Note: the PDK is modified. The flow below ran on ASAP7 with modified .lib files, in which the cells' delays, pin capacitances and power were randomly rescaled. The results are therefore not those of the original ASAP7. The other PDK files (.lef, .gds, wire RC) are unchanged.

`src/rtl/dmem_fill_ctrl_if.sv`:
```
// Cache-side request/response and DMem-side bus bundle for the fill controller.
// Pure wiring; it adds no latency.
// Backpressure is carried by req_valid/req_ready and resp_valid/resp_ready.
interface dmem_fill_ctrl_if #(
    parameter int ADDR_WIDTH = 32,
    parameter int DATA_WIDTH = 256
);
    logic                  req_valid;
    logic                  req_ready;
    logic                  req_wb;
    logic [ADDR_WIDTH-1:0] req_addr;
    logic [ADDR_WIDTH-1:0] req_wb_addr;
    logic [DATA_WIDTH-1:0] req_wb_data;
    logic                  resp_valid;
    logic                  resp_ready;
    logic [DATA_WIDTH-1:0] resp_data;
    logic                  resp_err;
    logic [ADDR_WIDTH-1:0] mem_addr;
    logic [DATA_WIDTH-1:0] mem_data;
    logic                  mem_wr_en;
    logic [DATA_WIDTH-1:0] mem_rdata;

    // The controller side.
    modport slave (
        input  req_valid, req_wb, req_addr, req_wb_addr, req_wb_data,
        input  resp_ready, mem_rdata,
        output req_ready, resp_valid, resp_data, resp_err,
        output mem_addr, mem_data, mem_wr_en
    );

    // The cache + memory side.
    modport master (
        output req_valid, req_wb, req_addr, req_wb_addr, req_wb_data,
        output resp_ready, mem_rdata,
        input  req_ready, resp_valid, resp_data, resp_err,
        input  mem_addr, mem_data, mem_wr_en
    );
endinterface

```
`src/rtl/dmem_fill_ctrl.sv`:
```
// Sequences an optional victim writeback then a line fill against single-port DMem.
// Latency after the accept edge: 2 edges (fill), 3 (writeback + fill), error response right at accept.
// One request in flight; response holds stable until resp_ready, req_ready only in IDLE.
module dmem_fill_ctrl #(
    parameter int DATA_WIDTH = 256,
    parameter int ADDR_WIDTH = 32,
    parameter int SIZE       = 4096,
    parameter int CNT_WIDTH  = 16
) (
    input  logic                 clk,
    input  logic                 reset,
    dmem_fill_ctrl_if.slave      bus,
    output logic [CNT_WIDTH-1:0] fill_cnt,
    output logic [CNT_WIDTH-1:0] wb_cnt
);
    localparam logic [2:0] IDLE    = 3'd0;
    localparam logic [2:0] WB      = 3'd1;
    localparam logic [2:0] RD      = 3'd2;
    localparam logic [2:0] RD_WAIT = 3'd3;
    localparam logic [2:0] RESP    = 3'd4;

    localparam logic [ADDR_WIDTH-1:0] SIZE_L  = ADDR_WIDTH'(SIZE);
    localparam logic [CNT_WIDTH-1:0]  CNT_MAX = '1;

    logic [2:0]            state;
    logic [ADDR_WIDTH-1:0] fill_addr;
    logic                  err;

    // Any out-of-range index rejects the whole request before memory is touched.
    assign err = (bus.req_addr >= SIZE_L) || (bus.req_wb && (bus.req_wb_addr >= SIZE_L));

    assign bus.req_ready = (state == IDLE);

    // Request sequencing, memory drive, response capture and statistics.
    always_ff @(posedge clk or negedge reset) begin
        if (!reset) begin
            state          <= IDLE;
            fill_addr      <= '0;
            bus.mem_addr   <= '0;
            bus.mem_data   <= '0;
            bus.mem_wr_en  <= 1'b0;
            bus.resp_valid <= 1'b0;
            bus.resp_data  <= '0;
            bus.resp_err   <= 1'b0;
            fill_cnt       <= '0;
            wb_cnt         <= '0;
        end else begin
            // Write enable is a single-cycle pulse, only ever raised on entry to WB.
            bus.mem_wr_en <= 1'b0;
            case (state)
                IDLE: begin
                    if (bus.req_valid) begin
                        fill_addr <= bus.req_addr;
                        if (err) begin
                            state          <= RESP;
                            bus.resp_valid <= 1'b1;
                            bus.resp_err   <= 1'b1;
                            bus.resp_data  <= '0;
                        end else if (bus.req_wb) begin
                            state         <= WB;
                            bus.mem_addr  <= bus.req_wb_addr;
                            bus.mem_data  <= bus.req_wb_data;
                            bus.mem_wr_en <= 1'b1;
                        end else begin
                            state        <= RD;
                            bus.mem_addr <= bus.req_addr;
                        end
                    end
                end
                WB: begin
                    // The write lands at this edge, so a same-index read sees new data.
                    state        <= RD;
                    bus.mem_addr <= fill_addr;
                    bus.mem_data <= '0;
                    if (wb_cnt != CNT_MAX) begin
                        wb_cnt <= wb_cnt + 1'b1;
                    end
                end
                RD: begin
                    // DMem registers mem_addr here; data is valid during RD_WAIT.
                    state <= RD_WAIT;
                end
                RD_WAIT: begin
                    state          <= RESP;
                    bus.resp_data  <= bus.mem_rdata;
                    bus.resp_err   <= 1'b0;
                    bus.resp_valid <= 1'b1;
                    if (fill_cnt != CNT_MAX) begin
                        fill_cnt <= fill_cnt + 1'b1;
                    end
                end
                RESP: begin
                    // Data and error flag persist after the handshake until the next response.
                    if (bus.resp_ready) begin
                        state          <= IDLE;
                        bus.resp_valid <= 1'b0;
                    end
                end
                default: begin
                    state <= IDLE;
                end
            endcase
        end
    end
endmodule

```
`src/flat_wrapper.sv`:
```
// flat-port wrapper written by rule: the top's interface ports become plain ports
module dmem_fill_ctrl_flat 
#(
    parameter int DATA_WIDTH = 256,
    parameter int ADDR_WIDTH = 32,
    parameter int SIZE       = 4096,
    parameter int CNT_WIDTH  = 16
)
  (clk, reset, fill_cnt, wb_cnt, bus_req_valid, bus_req_wb, bus_req_addr, bus_req_wb_addr, bus_req_wb_data, bus_resp_ready, bus_mem_rdata, bus_req_ready, bus_resp_valid, bus_resp_data, bus_resp_err, bus_mem_addr, bus_mem_data, bus_mem_wr_en);
  dmem_fill_ctrl_if #(.ADDR_WIDTH(ADDR_WIDTH), .DATA_WIDTH(DATA_WIDTH)) bus_i ();
  input  logic clk;
  input  logic reset;
  output logic [CNT_WIDTH-1:0] fill_cnt;
  output logic [CNT_WIDTH-1:0] wb_cnt;
  input wire logic [$bits(bus_i.req_valid)-1:0] bus_req_valid;
  input wire logic [$bits(bus_i.req_wb)-1:0] bus_req_wb;
  input wire logic [$bits(bus_i.req_addr)-1:0] bus_req_addr;
  input wire logic [$bits(bus_i.req_wb_addr)-1:0] bus_req_wb_addr;
  input wire logic [$bits(bus_i.req_wb_data)-1:0] bus_req_wb_data;
  input wire logic [$bits(bus_i.resp_ready)-1:0] bus_resp_ready;
  input wire logic [$bits(bus_i.mem_rdata)-1:0] bus_mem_rdata;
  output wire logic [$bits(bus_i.req_ready)-1:0] bus_req_ready;
  output wire logic [$bits(bus_i.resp_valid)-1:0] bus_resp_valid;
  output wire logic [$bits(bus_i.resp_data)-1:0] bus_resp_data;
  output wire logic [$bits(bus_i.resp_err)-1:0] bus_resp_err;
  output wire logic [$bits(bus_i.mem_addr)-1:0] bus_mem_addr;
  output wire logic [$bits(bus_i.mem_data)-1:0] bus_mem_data;
  output wire logic [$bits(bus_i.mem_wr_en)-1:0] bus_mem_wr_en;
  assign bus_i.req_valid = bus_req_valid;
  assign bus_i.req_wb = bus_req_wb;
  assign bus_i.req_addr = bus_req_addr;
  assign bus_i.req_wb_addr = bus_req_wb_addr;
  assign bus_i.req_wb_data = bus_req_wb_data;
  assign bus_i.resp_ready = bus_resp_ready;
  assign bus_i.mem_rdata = bus_mem_rdata;
  assign bus_req_ready = bus_i.req_ready;
  assign bus_resp_valid = bus_i.resp_valid;
  assign bus_resp_data = bus_i.resp_data;
  assign bus_resp_err = bus_i.resp_err;
  assign bus_mem_addr = bus_i.mem_addr;
  assign bus_mem_data = bus_i.mem_data;
  assign bus_mem_wr_en = bus_i.mem_wr_en;
  dmem_fill_ctrl #(.DATA_WIDTH(DATA_WIDTH), .ADDR_WIDTH(ADDR_WIDTH), .SIZE(SIZE), .CNT_WIDTH(CNT_WIDTH)) u_core (.clk(clk), .reset(reset), .bus(bus_i), .fill_cnt(fill_cnt), .wb_cnt(wb_cnt));
endmodule
```
`config.mk`:
```
export PLATFORM = asap7
export DESIGN_NAME = dmem_fill_ctrl_flat
export DESIGN_NICKNAME = d
export VERILOG_FILES = /design/src/rtl/dmem_fill_ctrl_if.sv /design/src/rtl/dmem_fill_ctrl.sv /design/src/flat_wrapper.sv
export SDC_FILE = /design/constraint.sdc
export NUM_CORES = 1
export LEC_CHECK = 0
export BUFFER_PORTS_ARGS = -buffer_cell BUFx2_ASAP7_75t_R
export CORE_AREA = 1.5 1.5 38.6 38.8
export CORNER = TC
export DETAILED_ROUTE_END_ITERATION = 6
export DIE_AREA = 0 0 40.1 40.3
export GPL_ROUTABILITY_DRIVEN = 0
export GPL_TIMING_DRIVEN = 0
export PLACE_DENSITY_LB_ADDON = 0.05
export SLEW_MARGIN = 30
export SYNTH_ARGS = -nofsm -noshare
export SYNTH_HDL_FRONTEND = slang
export SYNTH_SLANG_ARGS = --single-unit
export TC_NLDM_LIB_FILES = /design/modified/asap7sc7p5t_AO_RVT_TT_nldm_211120.lib /design/modified/asap7sc7p5t_INVBUF_RVT_TT_nldm_220122.lib /design/modified/asap7sc7p5t_OA_RVT_TT_nldm_211120.lib /design/modified/asap7sc7p5t_SIMPLE_RVT_TT_nldm_211120.lib /design/modified/asap7sc7p5t_SEQ_RVT_TT_nldm_220123.lib
```
`constraint.sdc`:
```
# times in ps, capacitances in fF
create_clock -name clk -period 390 [get_ports clk]
set_clock_uncertainty 5 [all_clocks]
set_input_delay 58.5 -clock clk [delete_from_list [all_inputs] [get_ports clk]]
set_output_delay 58.5 -clock clk [all_outputs]
set_load 3 [all_outputs]
```
`asap7_excerpts/config.mk`:
```
# Some lines of asap7/config.mk
# The design's config.mk overrides what is set with ?=.
export DONT_USE_CELLS          = *x1p*_ASAP7* *xp*_ASAP7*
export DONT_USE_CELLS          += SDF* ICG*
export IO_PLACER_H             ?= M4
export IO_PLACER_V             ?= M5
export PLACE_DENSITY ?= 0.60
export MIN_ROUTING_LAYER       ?= M2
export MIN_CLK_ROUTING_LAYER   ?= M4
export MAX_ROUTING_LAYER       ?= M7
```
`asap7_excerpts/tech.lef`:
```
# Some lines of asap7/lef/asap7_tech_1x_201209.lef
LAYER M1
  TYPE ROUTING ;
  DIRECTION VERTICAL ;
  PITCH 0.036 ;
  WIDTH 0.018 ;
END M1
LAYER M2
  TYPE ROUTING ;
  DIRECTION HORIZONTAL ;
  WIDTH 0.018 ;
  PITCH 0.045 0.036 ;
END M2
LAYER M3
  TYPE ROUTING ;
  DIRECTION VERTICAL ;
  PITCH 0.036 ;
  WIDTH 0.018 ;
END M3
LAYER M4
  TYPE ROUTING ;
  DIRECTION HORIZONTAL ;
  PITCH 0.048 ;
  WIDTH 0.024 ;
END M4
LAYER M5
  TYPE ROUTING ;
  DIRECTION VERTICAL ;
  PITCH 0.048 ;
  WIDTH 0.024 ;
END M5
LAYER M6
  TYPE ROUTING ;
  DIRECTION HORIZONTAL ;
  PITCH 0.064 ;
  WIDTH 0.032 ;
END M6
LAYER M7
  TYPE ROUTING ;
  DIRECTION VERTICAL ;
  PITCH 0.064 ;
  WIDTH 0.032 ;
  TYPE ROUTING ;
  DIRECTION VERTICAL ;
END M7
# Some lines of asap7/lef/asap7sc7p5t_28_R_1x_220121a.lef
SITE asap7sc7p5t
  CLASS CORE ;
  SIZE 0.054 BY 0.270 ;
END asap7sc7p5t
```
`asap7_excerpts/setRC.tcl`:
```
# Some lines of asap7/setRC.tcl
# kohm/um and fF/um, for estimates until the routed wires are extracted.
set_layer_rc -layer M2 -resistance 4.62311E-02 -capacitance 1.84542E-01
set_layer_rc -layer M3 -resistance 3.63251E-02 -capacitance 1.53955E-01
set_layer_rc -layer M4 -resistance 2.03083E-02 -capacitance 1.89434E-01
set_layer_rc -layer M5 -resistance 1.93005E-02 -capacitance 1.71593E-01
set_layer_rc -layer M6 -resistance 1.18619E-02 -capacitance 1.76146E-01
set_layer_rc -layer M7 -resistance 1.25311E-02 -capacitance 1.47030E-01
set_wire_rc -signal -resistance 3.23151E-02 -capacitance 1.73323E-01
set_wire_rc -clock -resistance 5.13971E-02 -capacitance 1.44549E-01
```
`asap7_excerpts/modified/cells.lib`:
```
/* Modified .lib (not the original ASAP7 values) */
/* An excerpt, not the whole library; the values are the modified ones that the flow read. Cells:
   for some kinds of gate, the type with the most instances after synthesis (run 1). It also covers
   part of the worst setup path after synthesis (run 1). Delay tables are given for some arcs of
   that path, cut to the rows and columns near its slews and loads. Of an arc's conditions, only
   those that set its delay on the path are kept. The other tables are samples, cut to their first
   index points. All files have the units and conditions of the first. Other cells, attributes and
   tables are omitted. */
/* /design/modified/asap7sc7p5t_AO_RVT_TT_nldm_211120.lib (modified) */
library (asap7sc7p5t_AO_RVT_TT_nldm_211120) {
  delay_model : table_lookup;
  capacitive_load_unit (1,ff);
  leakage_power_unit : "1pW";
  time_unit : "1ps";
  voltage_unit : "1V";
  nom_voltage : 0.7;
  lu_table_template (delay_template_7x7_x1) {
    variable_1 : input_net_transition;
    variable_2 : total_output_net_capacitance;
  }
  power_lut_template (power_template_7x7_x1) {
    variable_1 : input_transition_time;
    variable_2 : total_output_net_capacitance;
  }
  cell (AO32x1_ASAP7_75t_R) {
    area : 0.11664;
    leakage_power () {
      value : 86.832;
    }
    pin (Y) {
      direction : output;
      function : "(A1 * A2 * A3) + (B1 * B2)";
      max_capacitance : 46.08;
      internal_power () {
        related_pin : "B2";
        when : "(!A1 * !A2 * !A3 * B1)";
        rise_power (power_template_7x7_x1) {
          index_1 ("5, 10");
          index_2 ("0.72, 1.44, 2.88");
          values ( \
            "0.0688311, 0.0713275, 0.0738997", \
            "0.06714, 0.0696076, 0.0722448" \
          );
        }
      }
    }
    pin (A1) {
      direction : input;
      capacitance : 0.648095;
      rise_capacitance : 0.643079;
      fall_capacitance : 0.648095;
    }
    pin (A2) {
      direction : input;
      capacitance : 0.537765;
      rise_capacitance : 0.537765;
      fall_capacitance : 0.533005;
    }
    pin (A3) {
      direction : input;
      capacitance : 0.600272;
      rise_capacitance : 0.600272;
      fall_capacitance : 0.594756;
    }
    pin (B1) {
      direction : input;
      capacitance : 0.571536;
      rise_capacitance : 0.571536;
      fall_capacitance : 0.571518;
    }
    pin (B2) {
      direction : input;
      capacitance : 0.517462;
      rise_capacitance : 0.517462;
      fall_capacitance : 0.510161;
    }
  }
  cell (AO32x2_ASAP7_75t_R) {
    area : 0.13122;
    pin (Y) {
      direction : output;
      function : "(A1 * A2 * A3) + (B1 * B2)";
      max_capacitance : 92.16;
      timing () {
        related_pin : "B1";
        timing_sense : positive_unate;
        timing_type : combinational;
        when : "(A1 * A2 * !A3 * B2)";
        cell_rise (delay_template_7x7_x1) {
          index_1 ("5, 10, 20");
          index_2 ("1.44, 2.88");
          values ( \
            "29.299, 33.9221", \
            "31.0104, 35.5155", \
            "34.2224, 38.8351" \
          );
        }
      }
    }
    pin (A1) {
      direction : input;
      capacitance : 0.655835;
      rise_capacitance : 0.650068;
      fall_capacitance : 0.655835;
    }
    pin (A2) {
      direction : input;
      capacitance : 0.537486;
      rise_capacitance : 0.537486;
      fall_capacitance : 0.533304;
    }
    pin (A3) {
      direction : input;
      capacitance : 0.598554;
      rise_capacitance : 0.598554;
      fall_capacitance : 0.59416;
    }
    pin (B1) {
      direction : input;
      capacitance : 0.573359;
      rise_capacitance : 0.573359;
      fall_capacitance : 0.573307;
    }
    pin (B2) {
      direction : input;
      capacitance : 0.517734;
      rise_capacitance : 0.517734;
      fall_capacitance : 0.511128;
    }
  }
}
/* /design/modified/asap7sc7p5t_INVBUF_RVT_TT_nldm_220122.lib (modified) */
library (asap7sc7p5t_INVBUF_RVT_TT_nldm_211120) {
  lu_table_template (delay_template_7x7_x1) {
    variable_1 : input_net_transition;
    variable_2 : total_output_net_capacitance;
  }
  power_lut_template (power_template_7x7_x1) {
    variable_1 : input_transition_time;
    variable_2 : total_output_net_capacitance;
  }
  cell (BUFx2_ASAP7_75t_R) {
    area : 0.0729;
    leakage_power () {
      value : 110.505;
    }
    pin (Y) {
      direction : output;
      function : "A";
      max_capacitance : 92.16;
    }
    pin (A) {
      direction : input;
      capacitance : 0.662506;
      rise_capacitance : 0.662506;
      fall_capacitance : 0.662445;
    }
  }
  cell (BUFx6f_ASAP7_75t_R) {
    area : 0.1458;
    pin (Y) {
      direction : output;
      function : "A";
      max_capacitance : 184.32;
      timing () {
        related_pin : "A";
        timing_sense : positive_unate;
        timing_type : combinational;
        cell_rise (delay_template_7x7_x1) {
          index_1 ("10, 20, 40, 80");
          index_2 ("2.88, 5.76, 11.52, 23.04, 46.08");
          values ( \
            "11.3297, 12.9971, 15.9355, 21.4187, 32.1329", \
            "13.6106, 15.2712, 18.1974, 23.6757, 34.3314", \
            "17.0501, 18.7616, 21.72, 27.2256, 37.9042", \
            "21.74, 23.5318, 26.5417, 32.0544, 42.7588" \
          );
        }
      }
    }
    pin (A) {
      direction : input;
      capacitance : 1.49156;
      rise_capacitance : 1.4901;
      fall_capacitance : 1.49156;
    }
  }
  cell (INVx1_ASAP7_75t_R) {
    area : 0.04374;
    leakage_power () {
      value : 23.533;
    }
    pin (Y) {
      direction : output;
      function : "!A";
      max_capacitance : 46.08;
      timing () {
        related_pin : "A";
        timing_sense : negative_unate;
        timing_type : combinational;
        cell_rise (delay_template_7x7_x1) {
          index_1 ("5, 10");
          index_2 ("0.72, 1.44");
          values ( \
            "4.00615, 5.70792", \
            "5.04563, 6.73722" \
          );
        }
      }
      internal_power () {
        related_pin : "A";
        rise_power (power_template_7x7_x1) {
          index_1 ("5, 10");
          index_2 ("0.72, 1.44, 2.88");
          values ( \
            "0.105771, 0.108539, 0.110408", \
            "0.101126, 0.103737, 0.104537" \
          );
        }
      }
    }
    pin (A) {
      direction : input;
      capacitance : 0.700519;
      rise_capacitance : 0.700519;
      fall_capacitance : 0.700201;
    }
  }
}
/* /design/modified/asap7sc7p5t_OA_RVT_TT_nldm_211120.lib (modified) */
library (asap7sc7p5t_OA_RVT_TT_nldm_211120) {
  lu_table_template (delay_template_7x7_x1) {
    variable_1 : input_net_transition;
    variable_2 : total_output_net_capacitance;
  }
  cell (OA211x2_ASAP7_75t_R) {
    area : 0.11664;
    leakage_power () {
      value : 139.432;
    }
    pin (Y) {
      direction : output;
      function : "(A1 * B * C) + (A2 * B * C)";
      max_capacitance : 92.16;
      timing () {
        related_pin : "A1";
        timing_sense : positive_unate;
        timing_type : combinational;
        cell_rise (delay_template_7x7_x1) {
          index_1 ("5, 10, 20");
          index_2 ("1.44, 2.88");
          values ( \
            "27.0912, 31.4026", \
            "28.5422, 32.859", \
            "31.7295, 36.0307" \
          );
        }
      }
    }
    pin (A1) {
      direction : input;
      capacitance : 0.536901;
      rise_capacitance : 0.531435;
      fall_capacitance : 0.536901;
    }
    pin (A2) {
      direction : input;
      capacitance : 0.568599;
      rise_capacitance : 0.568316;
      fall_capacitance : 0.568599;
    }
    pin (B) {
      direction : input;
      capacitance : 0.433193;
      rise_capacitance : 0.433193;
      fall_capacitance : 0.426304;
    }
    pin (C) {
      direction : input;
      capacitance : 0.444899;
      rise_capacitance : 0.444899;
      fall_capacitance : 0.435442;
    }
  }
}
/* /design/modified/asap7sc7p5t_SIMPLE_RVT_TT_nldm_211120.lib (modified) */
library (asap7sc7p5t_SIMPLE_RVT_TT_nldm_211120) {
  lu_table_template (delay_template_7x7_x1) {
    variable_1 : input_net_transition;
    variable_2 : total_output_net_capacitance;
  }
  cell (AND2x2_ASAP7_75t_R) {
    area : 0.08748;
    leakage_power () {
      value : 79.3866;
    }
    pin (Y) {
      direction : output;
      function : "(A * B)";
      max_capacitance : 92.16;
      timing () {
        related_pin : "A";
        timing_sense : positive_unate;
        timing_type : combinational;
        cell_rise (delay_template_7x7_x1) {
          index_1 ("5, 10");
          index_2 ("1.44, 2.88, 5.76");
          values ( \
            "19.2292, 22.775, 28.9356", \
            "20.4278, 23.963, 30.1472" \
          );
        }
      }
    }
    pin (A) {
      direction : input;
      capacitance : 0.521992;
      rise_capacitance : 0.521992;
      fall_capacitance : 0.507711;
    }
    pin (B) {
      direction : input;
      capacitance : 0.568428;
      rise_capacitance : 0.568107;
      fall_capacitance : 0.568428;
    }
  }
  cell (NAND2x1_ASAP7_75t_R) {
    area : 0.08748;
    leakage_power () {
      value : 49.2672;
    }
    pin (Y) {
      direction : output;
      function : "(!A) + (!B)";
      max_capacitance : 46.08;
    }
    pin (A) {
      direction : input;
      capacitance : 1.21793;
      rise_capacitance : 1.21793;
      fall_capacitance : 1.17338;
    }
    pin (B) {
      direction : input;
      capacitance : 1.21811;
      rise_capacitance : 1.21628;
      fall_capacitance : 1.21811;
    }
  }
  cell (NAND3x2_ASAP7_75t_R) {
    area : 0.2916;
    pin (Y) {
      direction : output;
      function : "(!A) + (!B) + (!C)";
      max_capacitance : 92.16;
      timing () {
        related_pin : "A";
        timing_sense : negative_unate;
        timing_type : combinational;
        cell_rise (delay_template_7x7_x1) {
          index_1 ("10, 20, 40");
          index_2 ("5.76, 11.52, 23.04");
          values ( \
            "21.8222, 34.0508, 58.0107", \
            "25.4753, 37.8275, 61.8552", \
            "32.8737, 45.1309, 69.3706" \
          );
        }
      }
    }
    pin (A) {
      direction : input;
      capacitance : 3.25192;
      rise_capacitance : 3.24184;
      fall_capacitance : 3.25192;
    }
    pin (B) {
      direction : input;
      capacitance : 3.17878;
      rise_capacitance : 3.17878;
      fall_capacitance : 3.05355;
    }
    pin (C) {
      direction : input;
      capacitance : 2.93314;
      rise_capacitance : 2.93314;
      fall_capacitance : 2.7893;
    }
  }
  cell (NOR2x1_ASAP7_75t_R) {
    area : 0.08748;
    leakage_power () {
      value : 54.1614;
    }
    pin (Y) {
      direction : output;
      function : "(!A * !B)";
      max_capacitance : 46.08;
      timing () {
        related_pin : "A";
        timing_sense : negative_unate;
        timing_type : combinational;
        cell_rise (delay_template_7x7_x1) {
          index_1 ("5, 10, 20");
          index_2 ("0.72, 1.44, 2.88");
          values ( \
            "7.02708, 9.15136, 13.3362", \
            "8.16553, 10.3066, 14.5132", \
            "9.97305, 12.3555, 16.5847" \
          );
        }
      }
    }
    pin (A) {
      direction : input;
      capacitance : 1.1015;
      rise_capacitance : 1.06012;
      fall_capacitance : 1.1015;
    }
    pin (B) {
      direction : input;
      capacitance : 1.1189;
      rise_capacitance : 1.1189;
      fall_capacitance : 1.11618;
    }
  }
  cell (OR4x1_ASAP7_75t_R) {
    area : 0.10206;
    leakage_power () {
      value : 51.5196;
    }
    pin (Y) {
      direction : output;
      function : "(A) + (B) + (C) + (D)";
      max_capacitance : 46.08;
      timing () {
        related_pin : "D";
        timing_sense : positive_unate;
        timing_type : combinational;
        cell_fall (delay_template_7x7_x1) {
          index_1 ("5, 10");
          index_2 ("0.72, 1.44");
          values ( \
            "33.7401, 37.4852", \
            "34.6698, 38.4034" \
          );
        }
      }
    }
    pin (A) {
      direction : input;
      capacitance : 0.804836;
      rise_capacitance : 0.804836;
      fall_capacitance : 0.799872;
    }
    pin (B) {
      direction : input;
      capacitance : 0.745004;
      rise_capacitance : 0.73045;
      fall_capacitance : 0.745004;
    }
    pin (C) {
      direction : input;
      capacitance : 0.739499;
      rise_capacitance : 0.724989;
      fall_capacitance : 0.739499;
    }
    pin (D) {
      direction : input;
      capacitance : 0.765763;
      rise_capacitance : 0.748969;
      fall_capacitance : 0.765763;
    }
  }
  cell (OR5x1_ASAP7_75t_R) {
    area : 0.11664;
    pin (Y) {
      direction : output;
      function : "(A) + (B) + (C) + (D) + (E)";
      max_capacitance : 46.08;
      timing () {
        related_pin : "D";
        timing_sense : positive_unate;
        timing_type : combinational;
        cell_fall (delay_template_7x7_x1) {
          index_1 ("20, 40, 80");
          index_2 ("2.88, 5.76");
          values ( \
            "54.8794, 65.7887", \
            "58.1372, 69.0479", \
            "63.422, 74.4546" \
          );
        }
      }
      timing () {
        related_pin : "E";
        timing_sense : positive_unate;
        timing_type : combinational;
        cell_fall (delay_template_7x7_x1) {
          index_1 ("10, 20, 40");
          index_2 ("1.44, 2.88, 5.76, 11.52");
          values ( \
            "46.9669, 53.6699, 64.5823, 83.4536", \
            "48.7056, 55.4031, 66.3137, 85.2025", \
            "51.6904, 58.3784, 69.2876, 88.1691" \
          );
        }
      }
    }
    pin (A) {
      direction : input;
      capacitance : 0.697492;
      rise_capacitance : 0.697492;
      fall_capacitance : 0.695651;
    }
    pin (B) {
      direction : input;
      capacitance : 0.63405;
      rise_capacitance : 0.618511;
      fall_capacitance : 0.63405;
    }
    pin (C) {
      direction : input;
      capacitance : 0.631808;
      rise_capacitance : 0.615823;
      fall_capacitance : 0.631808;
    }
    pin (D) {
      direction : input;
      capacitance : 0.632659;
      rise_capacitance : 0.617005;
      fall_capacitance : 0.632659;
    }
    pin (E) {
      direction : input;
      capacitance : 0.683024;
      rise_capacitance : 0.666237;
      fall_capacitance : 0.683024;
    }
  }
  cell (TIEHIx1_ASAP7_75t_R) {
    area : 0.04374;
    leakage_power () {
      value : 0.797918;
    }
    pin (H) {
      direction : output;
      function : "1";
    }
  }
  cell (XNOR2x2_ASAP7_75t_R) {
    area : 0.16038;
    leakage_power () {
      value : 108.807;
    }
    pin (Y) {
      direction : output;
      function : "(A * B) + (!A * !B)";
      max_capacitance : 92.16;
      timing () {
        related_pin : "A";
        timing_sense : positive_unate;
        timing_type : combinational;
        when : "B";
        cell_rise (delay_template_7x7_x1) {
          index_1 ("5, 10, 20");
          index_2 ("1.44, 2.88, 5.76");
          values ( \
            "17.6518, 20.6308, 25.7467", \
            "18.5825, 21.5612, 26.6781", \
            "20.3947, 23.3635, 28.4613" \
          );
        }
      }
    }
    pin (A) {
      direction : input;
      capacitance : 1.34226;
      rise_capacitance : 1.33638;
      fall_capacitance : 1.34226;
    }
    pin (B) {
      direction : input;
      capacitance : 1.29768;
      rise_capacitance : 1.29768;
      fall_capacitance : 1.15336;
    }
  }
}
/* /design/modified/asap7sc7p5t_SEQ_RVT_TT_nldm_220123.lib (modified) */
library (asap7sc7p5t_SEQ_RVT_TT_nldm_220123) {
  lu_table_template (delay_template_7x7) {
    variable_1 : input_net_transition;
    variable_2 : total_output_net_capacitance;
  }
  power_lut_template (passive_power_template_7x1) {
    variable_1 : input_transition_time;
  }
  cell (DFFASRHQNx1_ASAP7_75t_R) {
    area : 0.37908;
    leakage_power () {
      value : 118.308;
    }
    pin (QN) {
      direction : output;
      function : "IQN";
      max_capacitance : 46.08;
      timing () {
        related_pin : "CLK";
        timing_sense : non_unate;
        timing_type : rising_edge;
        cell_rise (delay_template_7x7) {
          index_1 ("5, 10");
          index_2 ("0.72, 1.44");
          values ( \
            "47.1831, 51.9548", \
            "48.7698, 53.54" \
          );
        }
      }
    }
    pin (CLK) {
      direction : input;
      capacitance : 0.569366;
      rise_capacitance : 0.569366;
      fall_capacitance : 0.567148;
      internal_power () {
        when : "(!D * !RESETN * !SETN * !QN)";
        rise_power (passive_power_template_7x1) {
          index_1 ("5, 10");
          values ( \
            "0.259004, 0.256185" \
          );
        }
      }
    }
    pin (D) {
      direction : input;
      capacitance : 0.690865;
      rise_capacitance : 0.690865;
      fall_capacitance : 0.687269;
    }
    pin (RESETN) {
      direction : input;
      capacitance : 0.909942;
      rise_capacitance : 0.909942;
      fall_capacitance : 0.906909;
    }
    pin (SETN) {
      direction : input;
      capacitance : 1.32772;
      rise_capacitance : 1.32501;
      fall_capacitance : 1.32772;
    }
    ff (IQN,IQNN) {
      clear : "!SETN";
      clocked_on : "CLK";
      next_state : "!D";
      preset : "!RESETN";
    }
  }
}
```
(results with the modified .lib)
==> Use of the excerpt's cells after synthesis (run 1) <==
{ "synth_cell_usage": {"columns": ["cell", "n", "total_area_um2"], "rows": [
  ["DFFASRHQNx1", 614, 232.755],
  ["INVx1", 589, 25.763],
  ["AO32x1", 464, 54.121],
  ["BUFx2", 169, 12.320],
  ["AO32x2", 49, 6.430],
  ["NAND2x1", 39, 3.412],
  ["NOR2x1", 39, 3.412],
  ["BUFx6f", 23, 3.353],
  ["OR4x1", 22, 2.245],
  ["AND2x2", 21, 1.837],
  ["OA211x2", 19, 2.216],
  ["XNOR2x2", 16, 2.566],
  ["OR5x1", 7, 0.816],
  ["NAND3x2", 1, 0.292],
  ["TIEHIx1", 1, 0.044],
  ["other types (14)", 149, 14.332],
  ["total", 2222, 365.914]
]} }

==> Worst setup path after synthesis (run 1), arc by arc <==
OpenSTA, ideal clock, no wires.
{ "synth_launch": {"path_kind": "input to register", "input_arrival_ps": 58.5} }
{ "synth_path_arcs": {"columns": ["cell", "arc", "edges", "in_slew_ps", "fanout", "load_fF", "cell_delay_ps", "out_arrival_ps"], "rows": [
  ["OR4x1", "D to Y", "fall to fall", 0.0, 1, 0.68, 32.6, 91.1],
  ["OR5x1", "E to Y", "fall to fall", 12.7, 5, 4.21, 59.2, 150.3],
  ["OR5x1", "D to Y", "fall to fall", 36.9, 1, 3.25, 59.0, 209.3],
  ["NAND3x2", "A to Y", "fall to rise", 31.3, 5, 5.80, 29.7, 239.0],
  ["BUFx6f", "A to Y", "rise to rise", 43.0, 10, 14.90, 23.7, 262.7],
  ["BUFx6f", "A to Y", "rise to rise", 18.5, 10, 5.73, 14.9, 277.7],
  ["AO32x2", "B1 to Y", "rise to rise", 8.9, 1, 0.69, 28.3, 305.9]
]} }
{ "synth_path_end": {"arrival_ps": 305.9, "required_time_ps": 364.9, "path_slack_ps": 59.0} }

(results with the modified .lib)
==> results of run 1 <==
## layer usage
layer  GRT usage (%)  vias up  wire [microns]
M5              6.49       22            1630
M6             0.339       12              38
M4              7.85      819            2300
M7                 0        -               8
M1                 -    11622               -
M3              20.8     2333            6960
M2              23.0    18692            5570
## cell type report
type                       instances  area [sq um]  share of cell area (%)
buffer                           195          16.0                    2.97
clock buffer                      57          14.1                    2.63
clock inverter                     6         0.773                   0.143
inverter                         589          25.8                    4.78
multi-input combinational        823          91.3                    17.0
sequential                       614           233                    43.2
tap                              343          10.0                    1.86
tie                              614          26.9                    4.99
timing repair buffer            1614           121                    22.5
## synthesized netlist by cell type
master       number  area share [%]
NOR3x1            1           0.044
AND5x1            1           0.032
NAND3x1           1           0.044
NAND3x2           1           0.080
AO32x1          464              15
BUFx2           169             3.4
AND4x1           14            0.39
BUFx6f           23            0.92
AO32x2           49             1.8
BUFx4f            3           0.096
AND2x2           21            0.50
XNOR2x2          16            0.70
INVx1           589             7.0
OR4x1            22            0.61
NAND2x1          39            0.93
TIEHIx1           1           0.012
AND3x1           12            0.29
OR5x1             7            0.22
OA21x2           16            0.45
DFFASRHQNx1     614              64
AOI21x1           4            0.13
OR3x1            16            0.38
OA211x2          19            0.61
AO21x1           61             1.5
OAI21x1          10            0.32
OR2x2             6            0.14
AO22x1            3            0.11
NOR2x1           39            0.93
AOI22x1           1           0.040
## worst max-delay path, stage by stage, from the launching register on
cell	delay, ps
DFFASRHQNx1	50
BUFx2	24
AND3x1	21
BUFx2	21
NAND2x1	41
NAND2x1	27
NAND3x2	46
BUFx6f	25
BUFx6f	19
AO32x1	28
## path summary, 6_finish.rpt
kind                                             end                 start  slack (ps)  cells past startpoint
max in group asynchronous   u_core.bus.mem_data[198]                 reset         141                      6
max                        u_core.bus.resp_data[209]       u_core.state[1]          43                      9
min                         u_core.bus.resp_data[69]                 reset           6                      3
min in group clk            u_core.bus.mem_data[162]  bus_req_wb_data[162]           6                      2
max reg2reg                u_core.bus.resp_data[209]       u_core.state[1]          43                      9
min reg2reg                  u_core.bus.mem_addr[29]  u_core.fill_addr[29]          50                      2
## what timing repair did
action,4_1_cts,5_1_grt
hold buffers,439,8
setup endpoints to repair,0,0
hold endpoints to repair,484,8
## logic make-up after synthesis
| logic type | Yosys count |
|---|---|
| xor+xnor | 16 |
| other cells | 1 |
| compound gates | 627 |
| flops | 614 |
| buf+inv | 784 |
| simple gates | 180 |
## registers in the layout, summed over array words and instances (netlist names)
| register | count |
|---|---|
| u_core.fill_cnt | 16 |
| u_core.bus.resp_valid | 1 |
| u_core.bus.mem_addr | 32 |
| u_core.wb_cnt | 16 |
| u_core.fill_addr | 32 |
| u_core.state | 3 |
| u_core.bus.mem_wr_en | 1 |
| u_core.bus.resp_data | 256 |
| u_core.bus.resp_err | 1 |
| u_core.bus.mem_data | 256 |
## layout by cell type, fill, tap and decap left out, types with 5 or more instances in the layout
master / count
BUFx2: 1779
DFFASRHQNx1: 614
TIEHIx1: 614
INVx1: 589
AO32x1: 464
AO21x1: 61
AO32x2: 49
NOR2x1: 39
NAND2x1: 39
BUFx16f: 32
BUFx6f: 23
OR4x1: 22
AND2x2: 21
OA211x2: 19
OR3x1: 16
OA21x2: 16
XNOR2x2: 16
BUFx8: 16
AND4x1: 14
AND3x1: 12
OAI21x1: 10
BUFx24: 9
OR5x1: 7
OR2x2: 6
INVx3: 5
## power by group
group | total (mW) | internal [mW] | switching, mW
Combinational | 0.456 | 0.156 | 0.300
Clock | 1.36 | 0.558 | 0.802
Sequential | 1.05 | 1.03 | 0.0202
Total | 2.87 | 1.74 | 1.12
## stage by stage
step	worst slack (ps)	TNS, ps	std cells
floorplan	59.0	0	2835
global placement	-773	-403875	4336
detailed placement	4.00	0	4345
CTS	42.7	0	4847
global route	27.1	0	4855
finish	43.2	0	4855
==> run metrics, run 1 <==
outcome=completed; final instance area=539 sq um; clk slew on worst S/H paths=14 ps; P_leak=277 nW; fin nets=5,068; main combinational cell family by area after synthesis=compound AO/OA/AOI/OAI gates; CP max FO=10; Worst setup EP type=register; Syn-to-layout area delta=47.2%; post-DP HPWL=between 10 and 15 mm; setup violators final=0; core area=~0.0014 sq mm; RSZ-0062 raised after global routing=false; Resized cells post-CTS=0; XOR/XNOR Fraction of Synth Area=less than 1%; cell area after placement=491 sq um; die extent in x=40.1 microns; Clock Tree Root=BUFx8; insertion delay to the later sink of the worst-skew pair=69 ps; row cnt=~140; drt total wl=16.5 mm; post-synthesis sequential area ratio=between 60 and 70%; Post-Synthesis Cells=2,222; Max-Cap Viols=0; Tmin final=347 ps; clock sink count=614; Yosys Warn Count=1; htree depth=2; Longest Clk Path Bufs=3; fmax=2.88 GHz; Max VDD drop=0.00323 V; GRT overflow=0; CTS tree=done; die area=~0.0016 sq mm; fin util=39.3%; vias per std cell=slightly below 7; Slew Viols, Final=0; First DRT Iteration DRCs=755; Final Hold Fails=0; flops & latches, synth=between 600 and 700; routed vias=33,500; # IOs=1,161; post-synthesis compound-gate area fraction=approximately a fifth; hold crit path type=in -> async; Crit Path Class=reg -> reg; pin count of the biggest net entering global routing=78; synthesized area=366 sq um; Die H=a little over 40 microns; Starting Density=26.7%; DR DRC count=0; worst endpoint required time=435 ps; Adder-Cell Fraction of Synth Area=0%; Power Dens Cells=5320 mW/mm^2; worst-margin pin slew=around 210 ps; Worst EP arrival=392 ps; post-route ant nets=0; total power=2.87 mW; first-pass GRT wire length=22.1 mm; simple-gate area share of the yosys netlist=4.61%; Worst setup SP type=register; Antenna Diode Count=0; worst hold margin=5.53 ps; fin crit share=88.9%; Slew headroom=33.7%; TritonCTS Buffers=36; wire length per cell=3.40 microns; synth unique cells=29; GRT Util Overall=a little under an eighth; mean post-synth cell area=0.165 sq um; proportion of layout cells with a drive suffix above 1=44.3%; I/O Buffers=1,158; Setup Buffers After CTS=0; drt pass-1 iters=4; vias in the first global route=29,907; Filler Cell Count=7,468
Power figures use the tool's default switching activity.
==> run 2, diff against run 1 <==
Settings changed: REMOVE_ABC_BUFFERS set to 1.
(results with the modified .lib)
==> run metrics, run 2 (same netlist as run 1, synthesis figures left out) <==
fin nets=5,090; most common cell after layout, fill and taps aside=BUFx2; Power Dens Cells=5280 mW/mm^2; final non-filler cell total=roughly 5,000; TNS Setup=0 ps; Antenna Diode Count=0; M4 WL=2.28 mm; Worst setup SP type=input pin; # IOs=1,161; die extent in x=40.1 microns; routed vias=33,560; vias in the first global route=30,474; First DRT Iteration DRCs=869; die area=approximately 0.0016 sq mm; Setup WS pre-CTS=-104 ps; TritonCTS Buffers=36; vias per std cell=roughly 7; top routing layer in use=M7; M3 WL=6.72 mm; worst-margin pin slew=203 ps; Final Hold Fails=0; fin worst setup slack=roughly 5.5 ps; setup violators final=0; drt total wl=16.0 mm; hold crit path type=in -> reg; Worst setup EP type=register; fmax=2.60 GHz; Worst EP arrival=429 ps; fin crit share=98.6%; outcome=completed; proportion of layout cells with a drive suffix above 1=44.7%; DR DRC count=0; Max VDD drop=about 0.0038 V; Max-Cap Viols=0; htree depth=2; Slew headroom=between 30% and 40%; clk slew on worst S/H paths=about 14 ps; first-pass GRT wire length=~22 mm; Crit Path Class=in -> reg; wl on M2=5.26 mm; Regs by FF count=u_core.bus.mem_data: 256 flops, u_core.bus.resp_data: 256 flops; CP max FO=23; pin count of the biggest net entering global routing=76; wire length per cell=3.28 microns; post-route ant nets=0; core area=0.00137 sq mm; drt pass-1 iters=6; CTS tree=done; Longest Clk Path Bufs=3; Syn-to-layout area delta=50.0%; row cnt=137; fin util=40.0%; Tmin final=385 ps; Die H=40.3 microns; insertion delay to the later sink of the worst-skew pair=72 ps; Slew Viols, Final=0; P_leak=296 nW; most frequent cells in the layout=1,691 x BUFx2, 614 x DFFASRHQNx1, 614 x TIEHIx1; clock sink count=614; Clock Tree Root=BUFx8; GRT overflow=0; post-DP HPWL=12.9 mm; Starting Density=26.7%; worst endpoint required time=435 ps; total power=2.90 mW; I/O Buffers=1,160; placed cells=4,270; GRT Util Overall=11.3%
[run 2: changes by cell type in the layout (fill, tap and decap cells not counted), sizes merged]
cell     before   now
INV         594   595
BUF        1866  1882
CKINVDC       1     2
[run 2: layout make-up]
cell class	count	area (sq um)
Clock buffer	51	13.5
Clock inverter	8	1.21
Multi-Input combinational cell	823	91.7
Fill cell	7473	822
Inverter	589	25.8
Tap cell	343	10.0
Sequential cell	614	233
Timing Repair Buffer	1831	147
Tie cell	614	26.9
[run 2: path summary, 6_finish.rpt]
| path | slack [ps] | startpoint | to | cells past startpoint |
|---|---|---|---|---|
| max in group asynchronous | 145 | reset | u_core.bus.resp_data[251] | 6 |
| min reg2reg | 52 | u_core.fill_addr[29] | u_core.bus.mem_addr[29] | 2 |
| min in group asynchronous | 14 | reset | u_core.bus.mem_data[138] | 4 |
| max reg2reg | 13 | u_core.state[2] | u_core.bus.resp_data[42] | 9 |
| max | 5 | bus_req_addr[25] | u_core.bus.mem_data[173] | 11 |
| min | 6 | bus_mem_rdata[22] | u_core.bus.resp_data[22] | 2 |
[run 2: through the flow]
| step | hold slack [ps] | instance area (sq um) |
|---|---|---|
| finish | 6.24 | 549 |
| global route | 0.106 | 549 |
| CTS | 0.0107 | 547 |
| detailed placement | 54.7 | 494 |
| global placement | 54.5 | 471 |
| floorplan | 34.0 | 377 |
[run 2: what timing repair did]
action	CTS	global route
endpoints found under the setup margin	358	129
pin swaps	0	2
hold buffers	526	3
setup buffers	3	12
endpoints found under the hold margin	563	3
resized for setup	4	4
gates cloned	0	0
[run 2: power breakdown]
part	total (mW)	switching, mW	internal, mW	leakage (nW)
sequential	1.05	0.0195	1.03	35.7
clock	1.36	0.818	0.544	17.5
combinational	0.485	0.305	0.179	243
total	2.90	1.14	1.75	296
[run 2: critical path: stages]
cell and delay, ps:
BUFx2 12, OR4x1 36, OR5x1 65, NOR2x2 38, AND2x4 43, BUFx10 25, BUFx12 20, BUFx12 23
BUFx10 19, BUFx10 19, AO32x1 30
[run 2: per-layer routing]
layer | track usage [%] | vias to the layer above
M7 | 0 | -
M2 | 21.9 | 18758
M1 | - | 11662
M4 | 7.82 | 811
M6 | 0 | 10
M5 | 6.68 | 14
M3 | 20.2 | 2305
==> run 3, diff against run 2 <==
Settings changed: CELL_PAD_IN_SITES_DETAIL_PLACEMENT set to 1, CELL_PAD_IN_SITES_GLOBAL_PLACEMENT set to 1, CORE_AREA 1.5 1.5 38.6 38.8 to 1.5 1.5 38.2 38.4, DIE_AREA 0 0 40.1 40.3 to 0 0 39.7 39.9.
(results with the modified .lib)
==> run metrics, run 3 (same netlist as run 1, synthesis figures left out) <==
core area=0.00135 sq mm; Max VDD drop=~0.0030 V; clock power share=48.0%; insertion delay to the later sink of the worst-skew pair=71 ps; htree depth=2; Gate power share=16.2%; FF-to-FF setup slack=12 ps; drt total wl=roughly 16 mm; pin count of the biggest net entering global routing=76; most frequent cells in the layout=1,643 x BUFx2, 614 x DFFASRHQNx1, 614 x TIEHIx1; Clock Tree Root=BUFx8; Crit Reg-Reg Endpoint=u_core.bus.resp_data[190]; Regs by FF count=u_core.bus.mem_data: 256 flops, u_core.bus.resp_data: 256 flops; Worst Setup EP=u_core.bus.resp_data[190]; fin nets=5,037; Syn-to-layout area delta=49.3%; worst-margin pin slew=roughly 190 ps; fin util=40.6%; Crit Path Class=reg -> reg; Tmin final=378 ps; Filler Cell Count=8,567; CP Launch Point=u_core.state[2]; Max-Cap Viols=0; vias in the first global route=30,113; First DRT Iteration DRCs=820; P_int=1.80 mW; row cnt=136; drt pass-1 iters=4; final non-filler cell total=4,822; outcome=completed; CTS tree=done; TNS Setup=0 ps; P_leak=295 nW; routed vias=33,252; Slew headroom=41.3%; post-route ant nets=0; Multi-input gate area=91.6 sq um; setup violators final=0; Final Hold Fails=0; clock sink count=614; cell area after placement=495 sq um; Slew Viols, Final=0; Flop pwr share=about 36%; Starting Density=between 20% and 30%; GRT overflow=0; fmax=2.64 GHz; first-pass GRT wire length=22.1 mm; TritonCTS Buffers=36; r2r startpoint=u_core.state[2]; Worst setup SP type=register; sw frac=a little under 40%; proportion of layout cells with a drive suffix above 1=~44%; hold crit path type=in -> reg; post-DP HPWL=13.0 mm; reg2reg path depth=12; Worst setup EP type=register; final instance area=546 sq um; DR DRC count=0; Storage cell area=233 sq um; vias per std cell=6.90; CP max FO=20; worst endpoint required time=432 ps; wire length per cell=3.34 microns; die extent in x=approximately 40 microns; Power Dens Cells=5370 mW/mm^2; Longest Clk Path Bufs=3; GRT Util Overall=11.7%; die area=0.00158 sq mm; placed cells=about 4,300; fin crit share=between 90 and 100%; Die H=39.9 microns; Antenna Diode Count=0; # IOs=1,161; I/O Buffers=between 1,000 and 1,500; RSZ-0062 raised after global routing=false; Worst EP arrival=420 ps; clk slew on worst S/H paths=16 ps; most common cell after layout, fill and taps aside=BUFx2; Psw=1.13 mW
-- run 3: cell count changes in the layout (fill, tap and decap cells not counted), moves of 2 or more --
cell / before / now
BUFx3: 16 / 8
BUFx12: 5 / 8
INVx5: 3 / 0
BUFx8: 14 / 16
BUFx6f: 62 / 68
INVx3: 2 / 5
BUFx4f: 23 / 19
CKINVDCx8: 2 / 0
BUFx2: 1691 / 1643
BUFx16f: 33 / 35
-- run 3: final cells by class --
type	count	share of cell area, %
clock inverters	6	0.131
tie cells	614	4.92
clock buffers	57	2.74
multi-input cells	823	16.8
flip-flops and latches	614	42.6
inverters	589	4.72
repair buffers	1778	26.3
well taps	341	1.82
-- run 3: how the worst min path moves through the flow --
stage,start,to,slack [ps],cells past startpoint
floorplan,reset,u_core.bus.mem_addr[0],34,0
global placement,u_core.wb_cnt[15],u_core.wb_cnt[15],54,1
detailed placement,reset,u_core.bus.mem_data[158],49,1
CTS,bus_mem_rdata[26],u_core.bus.resp_data[26],0.04,2
global route,bus_mem_rdata[48],u_core.bus.resp_data[48],0.3,2
finish,bus_req_wb_data[169],u_core.bus.mem_data[169],6,2
-- run 3: metal layers --
layer | up-vias | track usage (%) | routed length, microns
M1 | 11560 | - | -
M4 | 703 | 8.33 | 2430
M3 | 2343 | 21.4 | 6960
M6 | 8 | 0.430 | 65
M7 | - | 0 | 0
M5 | 32 | 4.40 | 1090
M2 | 18606 | 23.6 | 5580
-- run 3: critical path: stages (launching register included) --
cell and delay (ps):
DFFASRHQNx1 63, BUFx6f 19, BUFx4f 16, AND3x4 34, NAND2x2 27, NAND2x1 22, NAND3x2 27, BUFx6f 18
BUFx10 19, BUFx6f 17, BUFx6f 16, BUFx6f 17, AO32x1 33
-- run 3: power groups by stage --
stage | sequential (mW) | combinational, mW | clock, mW
floorplan | 1.10 | 0.134 | 0
global placement | 1.11 | 0.279 | 0
detailed placement | 1.07 | 0.389 | 0
CTS | 1.05 | 0.473 | 1.43
global route | 1.05 | 0.500 | 1.48
finish | 1.05 | 0.474 | 1.41
-- run 3: repair_timing --
item,CTS,global route
pin swaps,1,2
hold buffers,476,5
setup buffers,7,1
endpoints found under the setup margin,376,66
endpoints found under the hold margin,533,5
gates cloned,0,0
gates resized for setup,3,2
-- run 3: stage by stage --
stage | power (mW) | hold WS (ps) | worst slack (ps)
final | 2.93 | 6.32 | 11.8
after global routing | 3.03 | 0.275 | 0.409
after CTS | 2.96 | 0.0388 | 3.67
after detailed placement | 1.46 | 48.9 | -89.9
after global placement | 1.39 | 54.2 | -1968
after floorplan | 1.24 | 34.0 | -1290
